## src/rtl/div_unit.sv

```systemverilog
// Iterative 32-bit restoring divider for MIPS DIV/DIVU.
// Produces one quotient bit per cycle on operand magnitudes, then applies sign correction.
module div_unit #(
    parameter int DATA_WIDTH = 32
) (
    input  logic                  clk,
    input  logic                  rst,
    input  logic                  div_start,
    input  logic                  div_signed,
    input  logic                  div_cancel,
    input  logic [DATA_WIDTH-1:0] x,
    input  logic [DATA_WIDTH-1:0] y,
    output logic                  div_busy,
    output logic                  div_done,
    output logic                  div_zero,
    output logic [DATA_WIDTH-1:0] quotient,
    output logic [DATA_WIDTH-1:0] remainder
);

    localparam int W = DATA_WIDTH;

    typedef enum logic [1:0] {IDLE, CALC, SIGN, DONE} state_t;

    state_t         state;
    state_t         state_next;
    logic [4:0]     cnt;
    logic           sx;
    logic           sy;
    logic           dz;
    logic [W-1:0]   x_orig;
    logic [W-1:0]   y_mag;
    logic [W-1:0]   q_work;
    logic [W-1:0]   r_work;
    logic [W:0]     r_shift;
    logic [W:0]     trial;

    function automatic logic [W-1:0] cond_neg(input logic neg, input logic [W-1:0] v);
        return neg ? ({W{1'b0}} - v) : v;
    endfunction

    // The 33-bit partial remainder only exists as r_shift; after each step it is below |y|, so 32 bits are stored.
    always_comb begin
        r_shift = {r_work, q_work[W-1]};
        trial   = r_shift - {1'b0, y_mag};
    end

    always_ff @(posedge clk or posedge rst) begin
        if (rst) begin
            state <= IDLE;
        end else begin
            state <= state_next;
        end
    end

    always_comb begin
        state_next = state;
        case (state)
            IDLE: if (div_start && !div_cancel) state_next = CALC;
            CALC: begin
                if (div_cancel) begin
                    state_next = IDLE;
                end else if (cnt == 5'd31) begin
                    state_next = SIGN;
                end
            end
            SIGN:    state_next = div_cancel ? IDLE : DONE;
            DONE:    state_next = IDLE;
            default: state_next = IDLE;
        endcase
    end

    always_comb begin
        div_busy = (state != IDLE);
        div_done = (state == DONE);
    end

    always_ff @(posedge clk or posedge rst) begin
        if (rst) begin
            cnt       <= 5'd0;
            sx        <= 1'b0;
            sy        <= 1'b0;
            dz        <= 1'b0;
            x_orig    <= '0;
            y_mag     <= '0;
            q_work    <= '0;
            r_work    <= '0;
            div_zero  <= 1'b0;
            quotient  <= '0;
            remainder <= '0;
        end else begin
            case (state)
                IDLE: begin
                    if (div_start && !div_cancel) begin
                        sx     <= div_signed & x[W-1];
                        sy     <= div_signed & y[W-1];
                        q_work <= cond_neg(div_signed & x[W-1], x);
                        y_mag  <= cond_neg(div_signed & y[W-1], y);
                        r_work <= '0;
                        cnt    <= 5'd0;
                        dz     <= (y == '0);
                        x_orig <= x;
                    end
                end
                CALC: begin
                    if (!div_cancel) begin
                        cnt    <= cnt + 5'd1;
                        q_work <= {q_work[W-2:0], ~trial[W]};
                        r_work <= trial[W] ? r_shift[W-1:0] : trial[W-1:0];
                    end
                end
                SIGN: begin
                    // A flush here must leave the previously committed results intact.
                    if (!div_cancel) begin
                        div_zero <= dz;
                        if (dz) begin
                            quotient  <= '1;
                            remainder <= x_orig;
                        end else begin
                            quotient  <= cond_neg(sx ^ sy, q_work);
                            remainder <= cond_neg(sx, r_work);
                        end
                    end
                end
                default: ;
            endcase
        end
    end

endmodule

```

## config.mk

```make
export PLATFORM = asap7
export DESIGN_NAME = div_unit
export DESIGN_NICKNAME = d
export VERILOG_FILES = /design/src/rtl/div_unit.sv
export SDC_FILE = /design/constraint.sdc
export NUM_CORES = 1
export LEC_CHECK = 0
export BUFFER_PORTS_ARGS = -buffer_cell BUFx2_ASAP7_75t_R
export CORE_UTILIZATION = 50
export CORNER = TC
export CTS_CLUSTER_DIAMETER = 20
export DETAILED_ROUTE_END_ITERATION = 16
export PLACE_DENSITY = 0.79
export SYNTH_ARGS = -nofsm -noshare
export SYNTH_HDL_FRONTEND = slang
export SYNTH_SLANG_ARGS = --single-unit
```

## constraint.sdc

```tcl
# times in ps, capacitances in fF
create_clock -name clk -period 1590 [get_ports clk]
set_input_delay 477 -clock clk [delete_from_list [all_inputs] [get_ports clk]]
set_output_delay 477 -clock clk [all_outputs]
set_load 1 [all_outputs]
```

# == Yosys cells after proc, flatten, opt, wreduce, memory -nomap -nowiden ==
# Index checks and enable logic that the tools add are counted.
# totals
wordCells,61
register_bits,203
in_bits,69
out_inout_bits,67
# op_classes
add_sub_neg,6
eq_ne,7
mux,21
reduce_logical,10
bitwise,5
# ops
operator,count
32-bit 2-to-1 mux,11
32-bit one-hot mux with 2 select lines,2
1-bit by 32-bit subtractor with 32-bit output (first input constant),4
33-bit by 32-bit subtractor with 33-bit output,1
32-bit zero test,1
5-bit 2-to-1 mux,2
5-bit one-hot mux with 2 select lines,1
2-bit 2-to-1 mux,4
2-bit one-hot mux with 4 select lines,1
2-bit AND reduction,3
5-bit by 1-bit adder with 5-bit output (second input constant),1
5-bit equality test (second input constant),1
2-bit equality test (second input constant),2
2-bit inequality test (second input constant),2
2-bit nonzero test,2
3-bit inequality test (second input constant),1
3-bit AND reduction,1
1-bit AND,2
2-bit by 1-bit equality test with 1-bit output (second input constant),1
2-bit zero test,1
1-bit inverter,2
1-bit logical AND,1
1-bit zero test,1
1-bit XOR,1

# == Longest topological paths before layout ==
# Gate-level depths: netlist of the first run.
# depth
ltp_word,4
ltp_mapped,13
mapped_depth_nobuf,12

# == Worst setup path before layout of the first run ==
# OpenSTA, ideal clock, no wires.
# synth_path
path_kind,input -> register
from,in x[4]
to,reg q_work[29]
t_required_ps,1581.6
setup_time_ps,8.4
n_path_buf,1
arrival_time_ps,891.2
setup_slack_ps,690.4
path_stages,11
cell_sequence,OR5x1 OR5x1 BUFx3 OR4x1 OR3x1 OR3x1 OR5x1 NAND2x1 XNOR2x2 OA211x2 AO21x2
# synth_via
elab_chain_cells,4
# synth_rtl
item,line,rtl
start: declaration,11,"input logic [DATA_WIDTH-1:0] x,"
1-bit by 32-bit subtractor with 32-bit output,38,return neg ? ({W{1'b0}} - v) : v;
32-bit 2-to-1 mux,38,
32-bit 2-to-1 mux,93,if (div_start && !div_cancel) begin
32-bit one-hot mux with 2 select lines,91,case (state)
end signal: assignment,96,"q_work <= cond_neg(div_signed & x[W-1], x);"
end signal: assignment,107,"q_work <= {q_work[W-2:0], ~trial[W]};"
end: declaration,32,logic [W-1:0] q_work;
# Every way passes these cells. The select of a mux whose other input is x is not followed.
# A chain may end at the register's enable or synchronous reset.

# == Worst setup path in the final report of the first run ==
# layout_path
from,in x[3]
to,reg q_work[29]
# The elaborated chain is that of the path after synthesis.

==> key figures, run 1 <==
Setup path
  • Worst R2R Start: r_work[0]$_DFFE_PP0P_
  • R2R setup slack: 906 ps
  • Worst EP arrival: 947 ps
  • Setup crit start kind: input pin
  • Max incr delay on CP: 76 ps
  • Worst Setup End Kind: flip-flop
  • Worst path cell trace: BUFx2, OR5x1, OR5x1, OR4x1, OR3x1, OR3x1, OR5x1, NAND2x1, XNOR2x2, OA211x2, AO21x2
  • WP data required: 1682 ps
  • R2r endpoint: r_work[25]$_DFFE_PP0P_
  • Critical path class: input pin to flip-flop
  • Most used cell, CP: OR5x1
  • Buf/Inv on CP: 1
  • Top Family by Delay on Critical Path: simple AND/OR/NAND/NOR gates
  • Setup crit start: x[3]
  • Slowest CP cell: OR5x1
  • Critical-path maximum fanout: 7
  • R2R depth: 11

Logic synthesis
  • Library cells used by synthesis: 38
  • Syn Inst Count: 1573
  • Seq/Total Area, Yosys: 35.8%
  • Most common cell in the netlist: DFFASRHQNx1
  • Post-synthesis async set-or-reset flop share: 100%
  • Syn avg cell area: 0.137 um^2
  • Post-Syn Area: 215 um^2
  • List of most frequent post-synthesis cells: DFFASRHQNx1, INVx1, XNOR2x2
  • Cell accounting for the most synthesized area: DFFASRHQNx1
  • Post-synth top area share: 35.8%
  • Yosys reg bits: 203
  • Yosys warns: 1
  • Primary FF master, synth: DFFASRHQNx1
  • Area contributors post-synth: DFFASRHQNx1, XNOR2x2, OA21x2

Clocking
  • Clock Pin Slew Worst Setup and Hold Paths: 15 ps
  • # H-tree levels: 1
  • CTS Hold Bufs: 0
  • Resize count post-CTS: 0
  • Clock latency on the worst-skew pair: 102 ps
  • CTS tree: done
  • Maximum root-to-sink buffer count: 3
  • Root buffer cell: BUFx4
  • Setup Fix Bufs, Post-CTS: 0
  • Clk sinks: 203
  • Clock buffer count from CTS: 26

STA
  • Tcrit/Tclk final: 53.8%
  • Clk_skew: 7.31 ps
  • Fin crit period: 856 ps
  • Worst slew margin: 0.510%
  • Pins Over Slew Limit: 0
  • Fmax: 1170 MHz
  • Final hold violations: 0
  • RSZ-0062 raised after global routing: no
  • Setup TNS Final: 0 ps
  • Final hold slack: 57.1 ps
  • Final setup fails: 0
  • Worst slew pin tran: 318 ps

GRT
  • Tot GR Track Use: 11.1%
  • Largest net degree at the start of global routing: 121
  • Total gr overflow: 0
  • First-pass GRT wire length: 7420 um
  • Vias in the first global route: 13800

Layout
  • FILL cells: 2149
  • # diodes: 0
  • Fin cells: 2017
  • Layout net count: 1916
  • Multi-input gate area: 124 um^2
  • Fin util: 56.4%
  • Area Growth Syn to Fin: 11.5%
  • Register area: 77.0 um^2
  • Share of layout cells above drive strength 1: 38.9%

Hold path
  • HP Start: quotient[2]$_DFFE_PP0P_
  • Worst min path class: flip-flop to flip-flop
  • Worst hold endpoint: quotient[2]$_DFFE_PP0P_
  • Cell depth of the worst min-delay path: 1

Placement
  • Port-buffer cells: 135
  • Hpwl dp: 3550 um
  • RD Place Congestion: 0.612
  • Placed cells: 1969

Power and ir drop
  • Maximum VDD drop: 1.43 mV
  • Leakage: 176 nW
  • Pwr Total: 1.01 mW
  • Pwr/cell area: 4220 nW/um^2

Floorplan
  • DIE AREA: 517 um^2
  • Core area: 424 um^2
  • Die H: 22.7 um
  • Num ports: 136
  • Width of the die: 22.7 um
  • Initial Util: 50.6%
  • Row Count: 76

Routing
  • Routed vias: 15800
  • Antenna Nets Post-Route: 0
  • DRT M2 WL: 1680 um
  • # DRC: 0
  • Wire per inst: 2.38 um
  • 1st-iter DRT viols: 457
  • Drt total wl: 4810 um
  • M3 wire len: 2340 um
  • M4 wire len: 630 um
  • Highest Signal Layer: M6
  • TritonRoute pass-1 iters: 4
  • Via density: 7.84

Outcome
  • Status: finished, final reports clean

Run
  • MaxCap Viol Count: 0
[cells in the final DEF, fill, tap and decap left out, drive strengths merged, types with 66 or more instances in the layout]
cell type,netlist,routed
DFFASRHQN,203,203
INV,150,152
OA21,132,132
NAND2,110,110
TIEHI,1,203
AO21,117,117
XNOR2,139,139
AND2,79,79
BUF,102,189
OR3,66,66
OA211,67,67
[kinds of logic after synthesis]
group / after synthesis / share of synthesized area, %
DFF: 203 / 35.8
adders and majority gates: 26 / 1.62
xor gates and xnor gates: 172 / 12.8
other: 1 / 0.0204
buffers and inverters: 252 / 6.53
AOI/OAI and AO/OA: 480 / 24.7
and+or+nand+nor: 439 / 18.4
[report_power, final]
group	internal [mW]	switching [mW]	total [mW]
clock	0.0866	0.0575	0.144
sequential	0.245	0.0850	0.330
combinational	0.295	0.241	0.536
[worst register-to-register path, stage delays in order, from the launching register on]
cell	delay [ps]
DFFASRHQNx1	84
INVx1	43
FAx1	40
MAJx2	38
OAI21x1	23
AO21x1	34
AOI211x1	41
OR4x1	55
AOI21x1	87
NOR2x1	123
OR5x1	75
NAND3x1	18
[through the flow]
stage	cell area (um^2)	worst slack [ps]
after detailed placement	231	641
final	240	734
after global routing	240	732
after floorplan	224	556
after global placement	231	646
after CTS	239	741
[how the worst max path moves through the flow]
stage / depth (start not counted) / endpoint / slack (ps)
6_report: 11 / q_work[29]$_DFFE_PP0P_ / 734
3_5_place_dp: 11 / q_work[29]$_DFFE_PP0P_ / 641
5_1_grt: 11 / q_work[29]$_DFFE_PP0P_ / 732
4_1_cts: 11 / q_work[29]$_DFFE_PP0P_ / 741
2_1_floorplan: 1 / cnt[0]$_DFFE_PP0P_ / 556
3_3_place_gp: 11 / q_work[29]$_DFFE_PP0P_ / 646
[layout make-up]
cell class / instances / area share [%]
multi-input combinational: 1117 / 51.7
sequential: 203 / 32.1
timing repair buffer: 145 / 4.67
tie: 203 / 3.71
clock buffer: 44 / 3.00
inverter: 150 / 2.76
tap: 152 / 1.85
clock inverter: 3 / 0.195
[per-layer routing]
metal / GRT usage (%) / vias to the layer above
M3: 22.0 / 1131
M1: - / 5757
M2: 27.5 / 8793
M5: 2.48 / 2
M6: 0 / 0
M4: 2.50 / 139
M7: 0.0110 / -
[flip-flops by register name (all words and copies together), names as in the netlist]
name       cells
cnt            5
r_work        32
quotient      32
remainder     32
sy             1
sx             1
q_work        32
dz             1
state          2
y_mag         32
x_orig        32
div_zero       1
Power figures use the tool's default switching activity.
==> inputs of run 2 (changes only) <==
- ABC_AREA: not set -> 1
- clock period: 1590 -> 830 ps (I/O delays scaled with it)
==> key figures, run 2 <==
Clocking
  • Clock Pin Slew Worst Setup and Hold Paths: 16 ps (was 15 ps)
  • Clock latency on the worst-skew pair: 85 ps (was 102 ps)
  • Setup Fix Bufs, Post-CTS: 0 (unchanged)
  • Root buffer cell: BUFx8 (was BUFx4)
  • Maximum root-to-sink buffer count: 3 (unchanged)
  • Clock buffer count from CTS: 14 (was 26)
  • CTS tree: done (unchanged)
  • Clk sinks: 203 (unchanged)
  • Resize count post-CTS: 0 (unchanged)
  • CTS Hold Bufs: 0 (unchanged)
  • # H-tree levels: 1 (unchanged)

Outcome
  • Status: finished, final reports clean (unchanged)

Logic synthesis
  • Post-synth top area share: 32.8% (was 35.8%)
  • Syn avg cell area: 0.126 um^2 (was 0.137 um^2)
  • Yosys reg bits: 203 (unchanged)
  • Syn Inst Count: 1858 (was 1573)
  • Post-synthesis async set-or-reset flop share: 100% (unchanged)
  • Library cells used by synthesis: 44 (was 38)
  • List of most frequent post-synthesis cells: INVx1, NOR2x1, DFFASRHQNx1 (was DFFASRHQNx1, INVx1, XNOR2x2)
  • Primary FF master, synth: DFFASRHQNx1 (unchanged)
  • Cell accounting for the most synthesized area: DFFASRHQNx1 (unchanged)
  • Yosys warns: 1 (unchanged)
  • Most common cell in the netlist: INVx1 (was DFFASRHQNx1)
  • Post-Syn Area: 235 um^2 (was 215 um^2)
  • Seq/Total Area, Yosys: 32.8% (was 35.8%)
  • Area contributors post-synth: DFFASRHQNx1, OAI21x1, NOR2x1 (was DFFASRHQNx1, XNOR2x2, OA21x2)

Layout
  • FILL cells: 2348 (was 2149)
  • Layout net count: 2217 (was 1916)
  • Fin util: 56.0% (was 56.4%)
  • Share of layout cells above drive strength 1: 22.1% (was 38.9%)
  • Most common cell after layout, fill and taps aside: INVx1
  • # diodes: 0 (unchanged)
  • Most frequent cells in the layout: INVx1, NOR2x1, DFFASRHQNx1, TIEHIx1, OAI21x1 (was DFFASRHQNx1, TIEHIx1, INVx1)
  • Area Growth Syn to Fin: 10.0% (was 11.5%)

Placement
  • RD Place Congestion: 0.604 (was 0.612)
  • Hpwl dp: 4230 um (was 3550 um)
  • Port-buffer cells: 135 (unchanged)

Routing
  • TritonRoute pass-1 iters: 4 (unchanged)
  • Wire per inst: 2.36 um (was 2.38 um)
  • Drt total wl: 5450 um (was 4810 um)
  • Antenna Nets Post-Route: 0 (unchanged)
  • Via density: 7.50 (was 7.84)
  • Routed vias: 17300 (was 15800)
  • 1st-iter DRT viols: 365 (was 457)
  • # DRC: 0 (unchanged)

Setup path
  • Worst Setup End Kind: flip-flop (unchanged)
  • Worst R2R Start: q_work[31]$_DFFE_PP0P_ (was r_work[0]$_DFFE_PP0P_)
  • Worst path cell trace: BUFx2, INVx1, AND3x1, INVx2, BUFx3, AO21x1, OAI21x1 (was BUFx2, OR5x1, OR5x1, OR4x1, OR3x1, OR3x1, OR5x1, NAND2x1, XNOR2x2, OA211x2, AO21x2)
  • Buf/Inv on CP: 4 (was 1)
  • Setup crit start: div_cancel (was x[3])
  • Setup crit start kind: input pin (unchanged)
  • Slowest CP cell: INVx2 (was OR5x1)
  • Max incr delay on CP: 96 ps (was 76 ps)
  • Critical path class: input pin to flip-flop (unchanged)
  • R2R setup slack: 315 ps (was 906 ps)
  • R2R depth: 12 (was 11)
  • Worst EP arrival: 632 ps (was 947 ps)
  • R2r endpoint: r_work[12]$_DFFE_PP0P_ (was r_work[25]$_DFFE_PP0P_)
  • Critical-path maximum fanout: 35 (was 7)
  • WP data required: 890 ps (was 1682 ps)
  • Top Family by Delay on Critical Path: buffers and inverters (was simple AND/OR/NAND/NOR gates)

Floorplan
  • DIE AREA: 560 um^2 (was 517 um^2)
  • Width of the die: 23.7 um (was 22.7 um)
  • Initial Util: 50.9% (was 50.6%)
  • Num ports: 136 (unchanged)
  • Die H: 23.7 um (was 22.7 um)
  • Core area: 461 um^2 (was 424 um^2)
  • Row Count: 79 (was 76)

Hold path
  • Cell depth of the worst min-delay path: 1 (unchanged)
  • Worst min path class: flip-flop to flip-flop (unchanged)
  • HP Start: remainder[22]$_DFFE_PP0P_ (was quotient[2]$_DFFE_PP0P_)
  • Worst hold endpoint: remainder[22]$_DFFE_PP0P_ (was quotient[2]$_DFFE_PP0P_)

Power and ir drop
  • Pwr Total: 2.04 mW (was 1.01 mW)
  • Pwr/cell area: 7880 nW/um^2 (was 4220 nW/um^2)
  • Maximum VDD drop: 3.33 mV (was 1.43 mV)
  • Leakage: 189 nW (was 176 nW)

STA
  • Worst slew pin tran: 261 ps (was 318 ps)
  • RSZ-0062 raised after global routing: no (unchanged)
  • Final setup fails: 0 (unchanged)
  • Setup TNS Final: 0 ps (unchanged)
  • Worst slew margin: 18.5% (was 0.510%)
  • Clk_skew: 8.83 ps (was 7.31 ps)
  • Final hold violations: 0 (unchanged)
  • Fin crit period: 572 ps
  • Pins Over Slew Limit: 0 (unchanged)
  • Fmax: 1750 MHz
  • Tcrit/Tclk final: 68.9%

GRT
  • Vias in the first global route: 15600 (was 13800)
  • First-pass GRT wire length: 8410 um (was 7420 um)
  • Largest net degree at the start of global routing: 88 (was 121)
  • Total gr overflow: 0 (unchanged)
  • Tot GR Track Use: 11.6% (was 11.1%)

Run
  • MaxCap Viol Count: 0 (unchanged)
## run 2: cell types whose count changed in the layout (fill, tap and decap cells not counted), moves of 66 or more
cell,previous run,this run
AO21x1,116,183
INVx1,148,255
NOR2x1,33,207
OA211x2,67,1
OAI21x1,28,197
XNOR2x2,139,31
## run 2: worst reg2reg max path, stage delays in order (launching register included)
cell,delay (ps)
DFFASRHQNx1,91
NAND2x1,30
FAx1,28
INVx1,20
NAND3x1,27
AOI21x1,25
NAND2x2,23
AOI21x1,19
OAI21x1,20
NAND2x1,18
XOR2x2,122
OAI21x1,50
OAI21x1,20
## run 2: logic make-up (layout without fill, tap and decap cells)
group	count (synthesis)	count (layout)	share of synthesized area [%]
xor+xnor	104	104	7.14
flops	203	203	32.8
compound gates	618	618	28.6
other cells	1	203	0.0186
fa+ha+maj	3	3	0.199
buf+inv	349	443	8.10
simple gates	580	580	23.1
## run 2: final cells by class
| cell class | count | area (um^2) | area share (%) |
|---|---|---|---|
| multi-input cells | 1305 | 139 | 53.7 |
| flip-flops and latches | 203 | 77.0 | 29.8 |
| inverters | 272 | 12.2 | 4.73 |
| repair buffers | 148 | 11.1 | 4.30 |
| tie cells | 203 | 8.88 | 3.44 |
| clock buffers | 19 | 4.90 | 1.90 |
| well taps | 158 | 4.61 | 1.78 |
| clock inverters | 4 | 0.875 | 0.339 |
## run 2: stage by stage
stage	hold WS, ps	cell area (um^2)	setup WS [ps]	std cells
floorplan	54.8	243	24.4	2060
global placement	57.4	252	181	2289
detailed placement	57.5	252	171	2289
CTS	57.3	258	263	2312
global route	58.3	258	243	2312
finish	56.6	258	258	2312
## run 2: layer usage
metal  global-route usage [%]  routed length (um)
M2                       29.5                2010
M3                       22.5                2560
M4                       2.56                 691
M5                       2.34                 180
M6                          0                   0
M7                          0                   0
## run 2: report_power, final
group | switching (mW) | leakage (nW) | total [mW] | internal (mW)
combinational | 0.712 | 147 | 1.23 | 0.518
sequential | 0.129 | 33.9 | 0.568 | 0.439
clock | 0.112 | 8.13 | 0.238 | 0.126
total | 0.953 | 189 | 2.04 | 1.08
## run 2: worst max-delay path by stage
stage / end / cells past startpoint
finish: remainder[29]$_DFFE_PP0P_ / 7
global route: remainder[29]$_DFFE_PP0P_ / 7
CTS: remainder[29]$_DFFE_PP0P_ / 7
detailed placement: remainder[29]$_DFFE_PP0P_ / 7
global placement: remainder[24]$_DFFE_PP0P_ / 7
floorplan: cnt[0]$_DFFE_PP0P_ / 1
